### src/rtl/rf_seq_alu_pkg.sv
// Shared types and default widths for the sequenced register-file execute stage.
//   DATA_W / ADDR_W : default operand and register-address widths
//   op_e            : operation encoding carried on in_op (6 and 7 are reserved)
//   state_e         : sequencer states
package rf_seq_alu_pkg;

   localparam int unsigned DATA_W = 32;
   localparam int unsigned ADDR_W = 4;

   typedef enum logic [2:0] {
      OP_ADD = 3'd0,
      OP_SUB = 3'd1,
      OP_AND = 3'd2,
      OP_OR  = 3'd3,
      OP_XOR = 3'd4,
      OP_LI  = 3'd5
   } op_e;

   typedef enum logic [2:0] {
      ST_IDLE = 3'd0,
      ST_RD_A = 3'd1,
      ST_RD_B = 3'd2,
      ST_EXEC = 3'd3,
      ST_WB   = 3'd4
   } state_e;

   // Encodings above OP_LI carry no operation.
   function automatic logic op_reserved(input logic [2:0] op);
      return op > 3'(OP_LI);
   endfunction

endpackage

### src/rtl/rf_seq_alu_core.sv
// Combinational ALU for the execute stage.
//   op     : operation code (register-register ops only; others give 0)
//   a, b   : operands
//   result : a op b, subtraction wraps modulo 2^DATA_W
//   carry  : ADD carry-out / SUB borrow (only with RF_SEQ_ALU_FLAGS_EN)
// Optional feature macro: RF_SEQ_ALU_FLAGS_EN
module rf_seq_alu_core #(
   parameter int unsigned DATA_W = rf_seq_alu_pkg::DATA_W
) (
   input  logic [2:0]        op,
   input  logic [DATA_W-1:0] a,
   input  logic [DATA_W-1:0] b,
   output logic [DATA_W-1:0] result
`ifdef RF_SEQ_ALU_FLAGS_EN
   ,
   output logic              carry
`endif
);
   import rf_seq_alu_pkg::*;

   logic [DATA_W-1:0] sum;
   logic [DATA_W-1:0] diff;

`ifdef RF_SEQ_ALU_FLAGS_EN
   // One extra bit holds ADD carry-out; for SUB it is set exactly when a < b.
   logic [DATA_W:0] sum_x;
   logic [DATA_W:0] diff_x;

   assign sum_x  = {1'b0, a} + {1'b0, b};
   assign diff_x = {1'b0, a} - {1'b0, b};
   assign sum    = sum_x[DATA_W-1:0];
   assign diff   = diff_x[DATA_W-1:0];

   always_comb begin
      carry = 1'b0;
      case (op)
         OP_ADD:  carry = sum_x[DATA_W];
         OP_SUB:  carry = diff_x[DATA_W];
         default: carry = 1'b0;
      endcase
   end
`else
   assign sum  = a + b;
   assign diff = a - b;
`endif

   always_comb begin
      result = '0;
      case (op)
         OP_ADD:  result = sum;
         OP_SUB:  result = diff;
         OP_AND:  result = a & b;
         OP_OR:   result = a | b;
         OP_XOR:  result = a ^ b;
         default: result = '0;
      endcase
   end

endmodule

### src/rtl/rf_seq_alu.sv
// Sequenced execute stage driving a single-port register file.
// Reads rs1 then rs2 over the shared address port, computes, and writes rd.
//   clk, rst          : clock, synchronous active-high reset
//   in_valid/in_ready : operation handshake (in_ready combinational from state)
//   in_op/rd/rs1/rs2  : operation and register numbers; in_imm for LI
//   rf_addr/ren/wen/wdata, rf_rdata : register file port (rdata combinational)
//   done, result      : writeback pulse and last written result
//   flag_z, flag_c    : zero / carry flags (only with RF_SEQ_ALU_FLAGS_EN)
// Optional feature macro: RF_SEQ_ALU_FLAGS_EN
module rf_seq_alu #(
   parameter int unsigned DATA_W = rf_seq_alu_pkg::DATA_W,
   parameter int unsigned ADDR_W = rf_seq_alu_pkg::ADDR_W
) (
   input  logic              clk,
   input  logic              rst,
   input  logic              in_valid,
   output logic              in_ready,
   input  logic [2:0]        in_op,
   input  logic [ADDR_W-1:0] in_rd,
   input  logic [ADDR_W-1:0] in_rs1,
   input  logic [ADDR_W-1:0] in_rs2,
   input  logic [DATA_W-1:0] in_imm,
   output logic [ADDR_W-1:0] rf_addr,
   output logic              rf_ren,
   output logic              rf_wen,
   output logic [DATA_W-1:0] rf_wdata,
   input  logic [DATA_W-1:0] rf_rdata,
   output logic              done,
   output logic [DATA_W-1:0] result
`ifdef RF_SEQ_ALU_FLAGS_EN
   ,
   output logic              flag_z,
   output logic              flag_c
`endif
);
   import rf_seq_alu_pkg::*;

   state_e            state;
   logic [2:0]        op_q;
   logic [ADDR_W-1:0] rd_q;
   logic [ADDR_W-1:0] rs2_q;
   logic [DATA_W-1:0] op_a;
   logic [DATA_W-1:0] op_b;
   logic [DATA_W-1:0] alu_res;
`ifdef RF_SEQ_ALU_FLAGS_EN
   logic              alu_c;
`endif

   assign in_ready = (state == ST_IDLE) && !rst;

   rf_seq_alu_core #(.DATA_W(DATA_W)) u_core (
      .op     (op_q),
      .a      (op_a),
      .b      (op_b),
      .result (alu_res)
`ifdef RF_SEQ_ALU_FLAGS_EN
      ,
      .carry  (alu_c)
`endif
   );

   // Sequencer; RF port outputs are registered alongside the state they belong to.
   always_ff @(posedge clk) begin
      if (rst) begin
         state    <= ST_IDLE;
         op_q     <= '0;
         rd_q     <= '0;
         rs2_q    <= '0;
         op_a     <= '0;
         op_b     <= '0;
         rf_addr  <= '0;
         rf_ren   <= 1'b0;
         rf_wen   <= 1'b0;
         rf_wdata <= '0;
         done     <= 1'b0;
         result   <= '0;
`ifdef RF_SEQ_ALU_FLAGS_EN
         flag_z   <= 1'b0;
         flag_c   <= 1'b0;
`endif
      end else begin
         // Strobes and the port are idle unless the next state drives them.
         rf_addr  <= '0;
         rf_ren   <= 1'b0;
         rf_wen   <= 1'b0;
         rf_wdata <= '0;
         done     <= 1'b0;
         case (state)
            ST_IDLE: begin
               if (in_valid) begin
                  op_q  <= in_op;
                  rd_q  <= in_rd;
                  rs2_q <= in_rs2;
                  if (in_op == 3'(OP_LI)) begin
                     state    <= ST_WB;
                     rf_addr  <= in_rd;
                     rf_wen   <= (in_rd != '0);
                     rf_wdata <= in_imm;
                     done     <= 1'b1;
                     result   <= in_imm;
`ifdef RF_SEQ_ALU_FLAGS_EN
                     flag_z   <= (in_imm == '0);
                     flag_c   <= 1'b0;
`endif
                  end else if (!op_reserved(in_op)) begin
                     state   <= ST_RD_A;
                     rf_addr <= in_rs1;
                     rf_ren  <= 1'b1;
                  end
               end
            end
            ST_RD_A: begin
               op_a    <= rf_rdata;
               rf_addr <= rs2_q;
               rf_ren  <= 1'b1;
               state   <= ST_RD_B;
            end
            ST_RD_B: begin
               op_b  <= rf_rdata;
               state <= ST_EXEC;
            end
            ST_EXEC: begin
               result   <= alu_res;
               rf_addr  <= rd_q;
               rf_wen   <= (rd_q != '0);
               rf_wdata <= alu_res;
               done     <= 1'b1;
`ifdef RF_SEQ_ALU_FLAGS_EN
               flag_z   <= (alu_res == '0);
               flag_c   <= alu_c;
`endif
               state    <= ST_WB;
            end
            ST_WB:   state <= ST_IDLE;
            default: state <= ST_IDLE;
         endcase
      end
   end

endmodule

### config.mk
export PLATFORM = asap7
export DESIGN_NAME = rf_seq_alu
export DESIGN_NICKNAME = d
export VERILOG_FILES = /design/src/rtl/rf_seq_alu_pkg.sv /design/src/rtl/rf_seq_alu_core.sv /design/src/rtl/rf_seq_alu.sv
export SDC_FILE = /design/constraint.sdc
export NUM_CORES = 1
export LEC_CHECK = 0
export ABC_AREA = 1
export BUFFER_PORTS_ARGS = -buffer_cell BUFx2_ASAP7_75t_R
export CORE_MARGIN = 1.5
export CORE_UTILIZATION = 26
export CORNER = WC
export CTS_BUF_LIST = BUFx16f_ASAP7_75t_R
export CTS_CLUSTER_SIZE = 40
export DETAILED_ROUTE_END_ITERATION = 16
export GPL_ROUTABILITY_DRIVEN = 0
export PLACE_DENSITY_LB_ADDON = 0.3
export SKIP_CTS_REPAIR_TIMING = 1
export SYNTH_ARGS = -nofsm -noshare
export SYNTH_HDL_FRONTEND = slang
export SYNTH_SLANG_ARGS = --single-unit
### constraint.sdc
# times in ps, capacitances in fF
create_clock -name clk -period 810 [get_ports clk]
set_clock_uncertainty 5 [all_clocks]
set_input_delay 81 -clock clk [delete_from_list [all_inputs] [get_ports clk]]
set_output_delay 81 -clock clk [all_outputs]
set_load 1 [all_outputs]
Yosys cells after proc, flatten, opt, wreduce, memory -nomap -nowiden:

Index checks and enable logic that the tools add are counted.

* add/sub/neg operators: 2
* magnitude comparators: 1
* equal/unequal tests: 11
* mux-type cells: 25
* bitwise logic cells: 3
* reduce and logical (&&, ||, !) cells: 10

Operators with widths (number)
* $pmux W32 S5: 1
* $mux W32: 4
* $pmux W32 S2: 2
* $add A32 B32 Y32: 1
* $and A32 B32 Y32: 1
* $or A32 B32 Y32: 1
* $sub A32 B32 Y32: 1
* $xor A32 B32 Y32: 1
* $eq A3 B2 Y1 const B: 4
* $mux W4: 3
* $pmux W3 S4: 1
* $pmux W4 S3: 1
* $mux W3: 3
* $reduce_bool A4 Y1: 2
* $mux W1: 7
* $eq A3 B1 Y1 const B: 2
* $eq A3 B3 Y1 const B: 2
* $logic_not A3 Y1: 2
* $pmux W1 S2: 3
* $reduce_and A2 Y1: 2
* $gt A3 B3 Y1 const B: 1
* $ne A3 B3 Y1 const B: 1
* $reduce_and A3 Y1: 1
* $ne A2 B1 Y1 const B: 1
* other kinds (4): 4

* register bits after elaboration: 149
* input bits: 82
* output and inout bits: 72
* logic and storage cells: 64

Depth between registers and ports, before layout:

Gate-level depths: netlist of run 1.

* word-level depth: 5
* depth in mapped cells: 21
* gate-level depth less buffers: 19

Hierarchy:

Synthesis of run 1 repeated with hierarchy kept, for this count alone.

* cell total of the unflattened synthesis: 1801
* area, all modules: 200.621 µm²

By module, submodules not included
* rf_seq_alu: times used 1, cells an instance 832, area each 105.807 µm², seq. area each 43.448 µm²
* rf_seq_alu_core: times used 1, cells an instance 969, area each 94.814 µm², seq. area each 0.000 µm²

Least setup slack after synthesis of run 1:

OpenSTA, ideal clock, no wires.

* path type: register to register
* start: register op_q[2]
* end: register rf_wdata[20]
* setup time: 29.9 ps
* data arrival time: 668.7 ps
* required time: 775.1 ps
* setup slack: 106.4 ps
* stages on the path, launching flop included: 18
* path buffers: 0
* period minus slack after synthesis: 703.6 ps
* path through: DFFHQNx1 NAND2x2 NOR2x2 AOI21x1 NOR2x2 XOR2x2 XOR2x2 INVx2 NAND2x1 NOR2x1 INVx2 OAI21x1 INVx1 NAND2x1 OAI21x1 AOI21x1 OAI21x1 AOI21x1

* word-level cells in the longest chain between the ends: 3
* elaborated cells on any way between the ends: 7
* those cells by class: eq/ne (4); mux (2); reduce/logical (1)

RTL lines
* start, declared: line rf_seq_alu.sv:39 `logic [2:0] op_q;`
* start signal, assigned: line rf_seq_alu.sv:91 `op_q <= in_op;`
* $eq A3 B3 Y1 (tied with other cells): line rf_seq_alu_core.sv:49 `case (op)`
* $pmux W32 S5 *: line rf_seq_alu_core.sv:49
* $pmux W32 S2 *: line rf_seq_alu.sv:88 `case (state)`
* end signal, assigned: line rf_seq_alu.sv:98 `rf_wdata <= in_imm;`
* end signal, assigned: line rf_seq_alu.sv:126 `rf_wdata <= alu_res;`
* end, declared: line rf_seq_alu.sv:26 `output logic [DATA_W-1:0] rf_wdata,`

Every way passes the cells marked *; elsewhere a longest branch is shown, timed or not.
A chain may end at the register's enable or synchronous reset.

Worst setup path after layout of run 1:

* start: register op_b[5]
* end: register result[14]

* word-level cells in the longest chain between the ends: 3
* elaborated cells on any way between the ends: 4
* those cells by class: add/sub (2); mux (2)

RTL lines
* start, declared: line rf_seq_alu.sv:43 `logic [DATA_W-1:0] op_b;`
* start signal, assigned: line rf_seq_alu.sv:119 `op_b <= rf_rdata;`
* $sub A32 B32 Y32 or $add A32 B32 Y32 (tied branches): line rf_seq_alu_core.sv:44, rf_seq_alu_core.sv:43
* $pmux W32 S5 *: line rf_seq_alu_core.sv:49
* $pmux W32 S2 *: line rf_seq_alu.sv:88
* end signal, assigned: line rf_seq_alu.sv:100 `result <= in_imm;`
* end signal, assigned: line rf_seq_alu.sv:123 `result <= alu_res;`
* end, declared: line rf_seq_alu.sv:29 `output logic [DATA_W-1:0] result`

Marks and branches as above.

==> results of run 1 <==
synth_stat cells (all sizes together):
cell / number / area (um2)
AND2: 39 / 3.41
AND3: 21 / 1.84
AND4: 2 / 0.204
AO21: 70 / 6.12
AO22: 18 / 2.36
AO221: 1 / 0.146
AO32: 4 / 0.467
AOI21: 183 / 21.3
AOI211: 1 / 0.175
AOI22: 5 / 0.729
AOI221: 1 / 0.204
BUF: 124 / 10.0
DFFHQN: 149 / 43.4
FA: 1 / 0.204
INV: 263 / 11.7
MAJ: 2 / 0.262
NAND2: 205 / 19.2
NAND3: 39 / 6.25
NOR2: 145 / 13.9
NOR3: 11 / 1.76
OA21: 131 / 13.4
OA211: 34 / 3.97
OA22: 1 / 0.146
OAI21: 148 / 17.3
OR3: 11 / 0.962
OR4: 33 / 3.37
XOR2: 32 / 5.19
registers in the layout, indices dropped and copies added (netlist names):
name,cells
rf_wen,1
op_q,3
state,3
rd_q,4
rs2_q,4
rf_wdata,32
result,32
op_a,32
op_b,32
rf_ren,1
done,1
rf_addr,4
per-stage QoR:
| step | setup WS, ps | area (um2) | total power [mW] | hold WS (ps) | utilization, % |
|---|---|---|---|---|---|
| after floorplan | 106 | 188 | 0.940 | 87.8 | - |
| after global placement | 34.2 | 200 | 1.04 | 95.7 | 27.9 |
| after detailed placement | 20.2 | 200 | 1.04 | 95.2 | 27.9 |
| after CTS | 13.7 | 208 | 1.27 | 13.8 | 29.1 |
| after global routing | 0.479 | 210 | 1.33 | 14.6 | 29.2 |
| final | 24.6 | 210 | 1.28 | 20.3 | 29.2 |
final timing paths:
path / start / slack [ps] / cells past startpoint / to
setup / recovery: op_b[5] / 25 / 14 / result[14]
hold reg to reg: rs2_q[0] / 88 / 3 / rf_addr[0]
setup reg to reg: op_b[5] / 25 / 14 / result[14]
hold / removal: rf_rdata[12] / 20 / 2 / op_a[12]
layout make-up:
cell class,instances,area (um2),area share (%)
Tap cell,248,7.23,3.45
Clock inverter,11,1.22,0.584
Clock buffer,21,6.74,3.21
Inverter,263,11.7,5.60
Multi-Input combinational cell,1139,123,58.7
Sequential cell,149,43.5,20.7
Timing Repair Buffer,213,16.2,7.71
critical path: stages, from the launching register on:
cell and delay [ps]:
DFFHQNx1 114, NAND2x2 43, NOR2x1 46, AOI21x1 62, BUFx2 53, XOR2x2 46, XOR2x2 58, OAI21x1 30
OAI21x1 42, AOI21x1 35, OAI21x1 52, XOR2x2 55, OA21x2 36, AO21x1 53, AOI21x1 25
layer usage:
metal,part of all wire [%],global-route usage (%)
M7,0,0
M5,4.3,2.37
M3,49,15.3
M4,7.7,2.29
M6,0,0
M2,39,16.9
power by group:
group,total (mW),internal (mW),switching [mW]
registers,0.237,0.209,0.0276
clock network,0.230,0.145,0.0855
logic,0.813,0.299,0.511
cell families (layout without fill, tap and decap cells):
group,after synthesis,count (layout)
compound gates,597,597
simple gates,506,507
buf+inv,387,508
flops,149,149
xor+xnor,32,32
fa+ha+maj,3,3
==> impl_metrics.yaml, run 1 <==
clock_network:
  clk_latency_ps: 95
  cts-buffers-inserted: 17
  cts_sinks: 149
  cts-root-buf: "BUFx16f"
  htree_levels: 4
  cts_tree: "done"
  clockBufferDepth: 2
  clk_pin_slew_worst_paths_ps: 18
timing:
  setup_violations: 0
  rsz0062_at_grt: "no"
  period_share_pct: 97.0
  clock.fmax_ghz: 1.27
  finalCriticalPeriod_ps: 785
  drv_slew: 0
  hold_viol_final: 0
  max_slew.worst_pin.slew_ps: 249
  tns_ps: 0
  slew_headroom_pct: 22.2
yosys:
  syn-num-nets: 1757
  synth_seq_cells: 149
  yosysWarnings: 1
  netlist_area_um2: 188
  synth-compound-area-share_pct: 35.3
  synth_comb_area_leader: "compound AO/OA/AOI/OAI gates"
  avgSynthCellArea_um2: 0.112
  synth.distinct_cells: 37
  synthSimpleGateAreaFrac_pct: 27.1
  synthAdderAreaFrac_pct: 0.248
  yosysSeqAreaShare_pct: 23.1
  synth_xor_area_share_pct: 2.76
  syn_inst: 1674
worst_setup_path:
  cp_max_fo: 5
  end_kind: "register"
  critPathLaunchType: "register"
  cp_data_arrival_time_ps: 842
  path_class: "register to register"
  crit_required_ps: 866
global_route:
  first_global_vias: 13400
  grt.overflow.total: 0
  grt_pass1_wl_mm: 8.21
  grt_max_degree: 51
  grtUsageTotal_pct: 7.58
route:
  drt_wl_total_mm: 5.60
  m2_length_mm: 2.18
  dr_wl_m3_mm: 2.75
  drt-vias-per-instance: 7.23
  firstDrtPassIters: 4
  wl_per_cell_um: 2.74
  drc_errors: 0
  num_vias: 14800
  drt_iter0_drc: 213
  ant_nets: 0
  wl_m4_um: 431
floorplan:
  io_pins: 154
  row_count: 99
  die-area_um2: 893
  core_area_um2: 717
  die_h_um: 29.9
  start_util_pct: 26.2
  die_w_um: 29.9
finish:
  diodes: 0
  syn_to_final_growth_pct: 11.5
  final_nets: 1866
  final_cells: 2044
  layout_commonest_cell: "INVx1"
  n_fill_cell: 3425
  drive_gt1_share_pct: 30.0
  final_cell_mix: "INVx1 (250), BUFx2 (201), NAND2x1 (183), AOI21x1 (183)"
power:
  vdd_drop_max_mv: 2.65
  p_leak_nw: 2600
  p_per_area_mw_per_mm2: 6110
run_status:
  status: "complete, no violations"
min_path:
  min_path_type: "primary input to register"
place:
  io_buffers: 153
  dp_hpwl_mm: 4.54
  dpl.cell_count: 2002
job:
  drv_cap: 0
Power figures use the tool's default switching activity.
==> inputs of run 2 (changes only) <==
--- a/config.mk
+++ b/config.mk
@@ -5,7 +5,6 @@
 export SDC_FILE = /design/constraint.sdc
 export NUM_CORES = 1
 export LEC_CHECK = 0
-export ABC_AREA = 1
 export BUFFER_PORTS_ARGS = -buffer_cell BUFx2_ASAP7_75t_R
 export CORE_MARGIN = 1.5
 export CORE_UTILIZATION = 26
==> impl_metrics.yaml, run 2 <==
yosys:
  synth_seq_cells: 149
  synth.distinct_cells: 49
  ys_top_cells_by_area: "DFFHQNx1 (25%), NAND2x1 (7.4%), BUFx2 (7.4%)"
  synth.most_common_cell: "BUFx2"
  synth_top_area_share_pct: 25.1
  avgSynthCellArea_um2: 0.121
  syn-num-nets: 1508
  synth.top_cells.by_count: "BUFx2 (175), DFFHQNx1 (149), NAND2x1 (146)"
  yosysSeqAreaShare_pct: 25.1
  yosysWarnings: 1
  synth-main-ff-cell: "DFFHQNx1"
  synthArstFlopShare_pct: 0
  netlist_area_um2: 173
  syn_inst: 1425
  yosysTopAreaCell: "DFFHQNx1"
timing:
  period_share_pct: 98.1
  finalCriticalPeriod_ps: 795
  slew_headroom_pct: 22.3
  clock.fmax_ghz: 1.26
  drv_slew: 0
  max_slew.worst_pin.slew_ps: 249
  setup_violations: 0
  worst_slack_ps: 15.4
  hold_viol_final: 0
  whs_ps: 29.3
  rsz0062_at_grt: "no"
  tns_ps: 0
clock_network:
  cts-root-buf: "BUFx16f"
  clk_latency_ps: 91
  clockBufferDepth: 2
  cts_tree: "done"
  cts_sinks: 149
  htree_levels: 4
  cts-buffers-inserted: 17
  clk_pin_slew_worst_paths_ps: 18
route:
  wl_per_cell_um: 2.66
  drt-vias-per-instance: 7.37
  m2_length_mm: 1.96
  dr_wl_m3_mm: 2.08
  wl_m4_um: 376
  ant_nets: 0
  firstDrtPassIters: 5
  drt_wl_total_mm: 4.57
  num_vias: 12700
  drt_iter0_drc: 259
  drc_errors: 0
global_route:
  grt_max_degree: 92
  grt.overflow.total: 0
  first_global_vias: 11400
  grtUsageTotal_pct: 6.49
  grt_pass1_wl_mm: 6.73
power:
  p_leak_nw: 2480
  vdd_drop_max_mv: 1.28
  p_per_area_mw_per_mm2: 4720
worst_setup_path:
  end_kind: "register"
  cp_max_fo: 8
  cp.depth: 13
  worst-path-buf-inv: 1
  crit_required_ps: 866
  cp_slowest_stage_delay_ps: 107
  path_class: "register to register"
  crit_path_cell_trace: "AND5x2, BUFx2, AND3x1, AO31x2, XOR2x2, OR4x1, OR3x1, OA22x2, OA211x2, XNOR2x2, AO21x1, AO221x1, AND2x2"
  path_delay_family: "simple AND/OR/NAND/NOR gates"
  regToRegEndpoint: "result[25]"
  crit_slowest_cell: "DFFHQNx2"
  reg2regPathDepth: 13
  crit_path_start: "op_b[0]"
  critical_path.endpoint: "result[25]"
  cp_data_arrival_time_ps: 851
  regToRegSetupSlack_ps: 15
  critPathLaunchType: "register"
  regToRegStartpoint: "op_b[0]"
floorplan:
  io_pins: 154
  start_util_pct: 26.2
  die_h_um: 28.8
  die_w_um: 28.8
  die-area_um2: 829
  core_area_um2: 661
  row_count: 95
finish:
  final_cell_mix: "BUFx2 (204), DFFHQNx1 (146), NAND2x1 (145)"
  drive_gt1_share_pct: 47.9
  diodes: 0
  layout_commonest_cell: "BUFx2"
  final_nets: 1552
  syn_to_final_growth_pct: 9.44
place:
  place_ws_ps: 6.42
  dp_hpwl_mm: 3.61
  io_buffers: 153
min_path:
  min_path_type: "primary input to register"
run_status:
  status: "complete, no violations"
job:
  drv_cap: 0
## run 2: cell types whose count changed after synthesis, sizes merged, moves of 58 or more
cell,change
BUF,+74
AOI21,-151
NOR2,-110
OAI21,-127
INV,-146
NAND2,-58
XNOR2,+77
OA211,+68
## run 2: cell type report
class	instances	area, um2
Fill cell	3054	471
Multi-Input combinational cell	961	109
Sequential cell	149	43.5
Timing Repair Buffer	223	17.0
Tap cell	238	6.94
Clock buffer	19	6.09
Inverter	117	5.16
Clock inverter	13	1.57
## run 2: worst reg2reg max path, delay by kind of cell (launching register included)
kind            cells  stage delay, ps
simple gates        5             289
flops               1             107
buf+inv             1              41
compound gates      5             229
xor+xnor            2              97
## run 2: per-layer routing
metal,vias up,track usage (%),part of all wire [%]
M1,4948,-,-
M2,7022,15.5,43
M3,599,12.3,46
M4,110,2.21,8.2
M5,2,1.74,3.3
M6,0,0,0
M7,-,0,0
## run 2: cells by family after synthesis
kind of cell | share of synthesized area (%)
simple gates | 21.4
flops | 25.1
fa+ha+maj | 3.68
compound gates | 28.0
xor+xnor | 9.85
buf+inv | 11.9
## run 2: how the worst min path moves through the flow
stage / cells after the start / from / to / slack (ps)
3_3_place_gp: 1 / state[2] / state[1] / 96
2_1_floorplan: 2 / in_imm[29] / rf_wdata[29] / 85
4_1_cts: 3 / in_imm[29] / rf_wdata[29] / 21
6_report: 3 / in_imm[29] / rf_wdata[29] / 29
3_5_place_dp: 1 / state[2] / state[1] / 97
5_1_grt: 3 / in_imm[29] / rf_wdata[29] / 25
## run 2: power by group
| part | switching [mW] | internal (mW) |
|---|---|---|
| combinational | 0.225 | 0.238 |
| clock | 0.0837 | 0.132 |
| sequential | 0.0180 | 0.195 |
| total | 0.326 | 0.564 |
## run 2: per-stage QoR
| step | instance area, um2 | cells | utilization (%) | total power, mW |
|---|---|---|---|---|
| floorplan | 173 | 1425 | - | 0.627 |
| global placement | 181 | 1682 | 27.4 | 0.676 |
| detailed placement | 181 | 1682 | 27.4 | 0.678 |
| CTS | 189 | 1714 | 28.6 | 0.894 |
| global route | 189 | 1720 | 28.6 | 0.923 |
| finish | 189 | 1720 | 28.6 | 0.893 |
==> inputs of run 3 (changes only) <==
--- a/config.mk
+++ b/config.mk
@@ -12,8 +12,7 @@
 export CTS_BUF_LIST = BUFx16f_ASAP7_75t_R
 export CTS_CLUSTER_SIZE = 40
 export DETAILED_ROUTE_END_ITERATION = 16
-export GPL_ROUTABILITY_DRIVEN = 0
-export PLACE_DENSITY_LB_ADDON = 0.3
+export PLACE_DENSITY_LB_ADDON = 0.12
 export SKIP_CTS_REPAIR_TIMING = 1
 export SYNTH_ARGS = -nofsm -noshare
 export SYNTH_HDL_FRONTEND = slang
==> impl_metrics.yaml, run 3 (synthesized netlist as in run 2, its figures left out) <==
worst_setup_path:
  worst-path-buf-inv: 1
  path_delay_family: "compound AO/OA/AOI/OAI gates"
  cp_slowest_stage_delay_ps: 107
  path_class: "register to register"
  cp_max_fo: 7
  regToRegSetupSlack_ps: 11
  crit_required_ps: 872
  critPathLaunchType: "register"
  crit_slowest_cell: "DFFHQNx1"
  cp_data_arrival_time_ps: 860
  end_kind: "register"
  crit_path_cell_trace: "BUFx3, NAND2x1, OA31x2, NAND2x1, FAx1, AO22x1, OA211x2, OA31x2, OA211x2, OA21x2, OA211x2, OR3x1, OA211x2, NAND2x1, OA211x2"
  cp_common_cell: "OA211x2"
route:
  drc_errors: 0
  ant_nets: 0
  num_vias: 12800
  wl_per_cell_um: 2.85
  drt_iter0_drc: 252
  drt_wl_total_mm: 4.92
  drt-vias-per-instance: 7.40
  firstDrtPassIters: 4
job:
  drv_cap: 0
global_route:
  grt_pass1_wl_mm: 7.15
  grt.overflow.total: 0
  first_global_vias: 11400
  grt_max_degree: 92
  grtUsageTotal_pct: 7.05
timing:
  whs_ps: 19.2
  hold_viol_final: 0
  period_share_pct: 98.6
  drv_slew: 0
  rsz0062_at_grt: "yes"
  slew_headroom_pct: 11.6
  setup_violations: 0
  max_slew.worst_pin.slew_ps: 283
  tns_ps: 0
  finalCriticalPeriod_ps: 799
  clock.fmax_ghz: 1.25
finish:
  n_fill_cell: 3153
  syn_to_final_growth_pct: 10.3
  final_nets: 1559
  drive_gt1_share_pct: 48.0
  final_util_pct: 28.9
  design_area_um2: 191
  diodes: 0
  final_cell_mix: "BUFx2 (211), DFFHQNx1 (148), NAND2x1 (145)"
  layout_commonest_cell: "BUFx2"
place:
  dp_hpwl_mm: 3.86
  gp_congestion: 0.570
  postPlaceCellArea_um2: 182
  io_buffers: 153
floorplan:
  start_util_pct: 26.2
  die-area_um2: 829
  die_w_um: 28.8
  row_count: 95
  core_area_um2: 661
  io_pins: 154
  die_h_um: 28.8
run_status:
  status: "complete, no violations"
min_path:
  min_path_type: "primary input to register"
clock_network:
  htree_levels: 4
  cts-root-buf: "BUFx16f"
  clk_pin_slew_worst_paths_ps: 20
  cts_tree: "done"
  clockBufferDepth: 2
  clk_latency_ps: 102
  cts_sinks: 149
  cts-buffers-inserted: 17
power:
  p_leak_nw: 2490
  vdd_drop_max_mv: 2.05
  totalPowerFinal_mw: 0.910
  p_per_area_mw_per_mm2: 4770
-- run 3: cell types whose count changed in the layout (fill, tap and decap cells not counted), sizes merged --
cell | previous run | this run
BUF | 242 | 248
CKINVDC | 2 | 6
INV | 128 | 125
-- run 3: layout make-up --
type	count	area [um2]	share of cell area (%)
clock buffers	18	5.77	3.03
flip-flops and latches	149	43.5	22.8
multi-input cells	961	109	57.1
well taps	238	6.94	3.64
clock inverters	14	2.71	1.42
inverters	117	5.16	2.71
repair buffers	230	17.7	9.29
-- run 3: final timing paths --
path                                  from            to  cells past startpoint
worst max-delay path               op_b[1]  rf_wdata[28]                     15
worst min register to register    state[2]      state[1]                      1
worst min-delay path            in_imm[29]  rf_wdata[29]                      3
worst max register to register     op_b[1]  rf_wdata[28]                     15
-- run 3: worst reg2reg max path, delay by kind of cell, from the launching register on --
kind / cells / stage delay (ps)
AO/OA/AOI/OAI: 9 / 470
AND/OR/NAND/NOR: 4 / 107
buffers and inverters: 1 / 53
flip-flops: 1 / 107
adder cells (fa/ha/maj): 1 / 38
-- run 3: stage by stage --
step                instances  setup WS (ps)
floorplan                1425          -25.8
global placement         1693          -4.23
detailed placement       1693          -4.66
CTS                      1725         -0.744
global route             1727          -7.04
finish                   1727           11.4
-- run 3: report_power, final --
group          switching (mW)  total, mW  internal [mW]  leakage, nW
Sequential             0.0176      0.212          0.194          390
Combinational           0.232      0.475          0.240         1950
Clock                  0.0931      0.223          0.130          156
Total                   0.343      0.910          0.564         2490
-- run 3: per-layer routing --
layer  up-vias  share of wire, %  track usage (%)  routed length [um]
M6           0                 0                0                   0
M4         105               5.9             2.12                 290
M1        4962                 -                -                   -
M7           -                 0                0                   0
M5           0               3.4             2.05                 169
M2        7203                46             17.5                2270
M3         502                45             12.9                2200
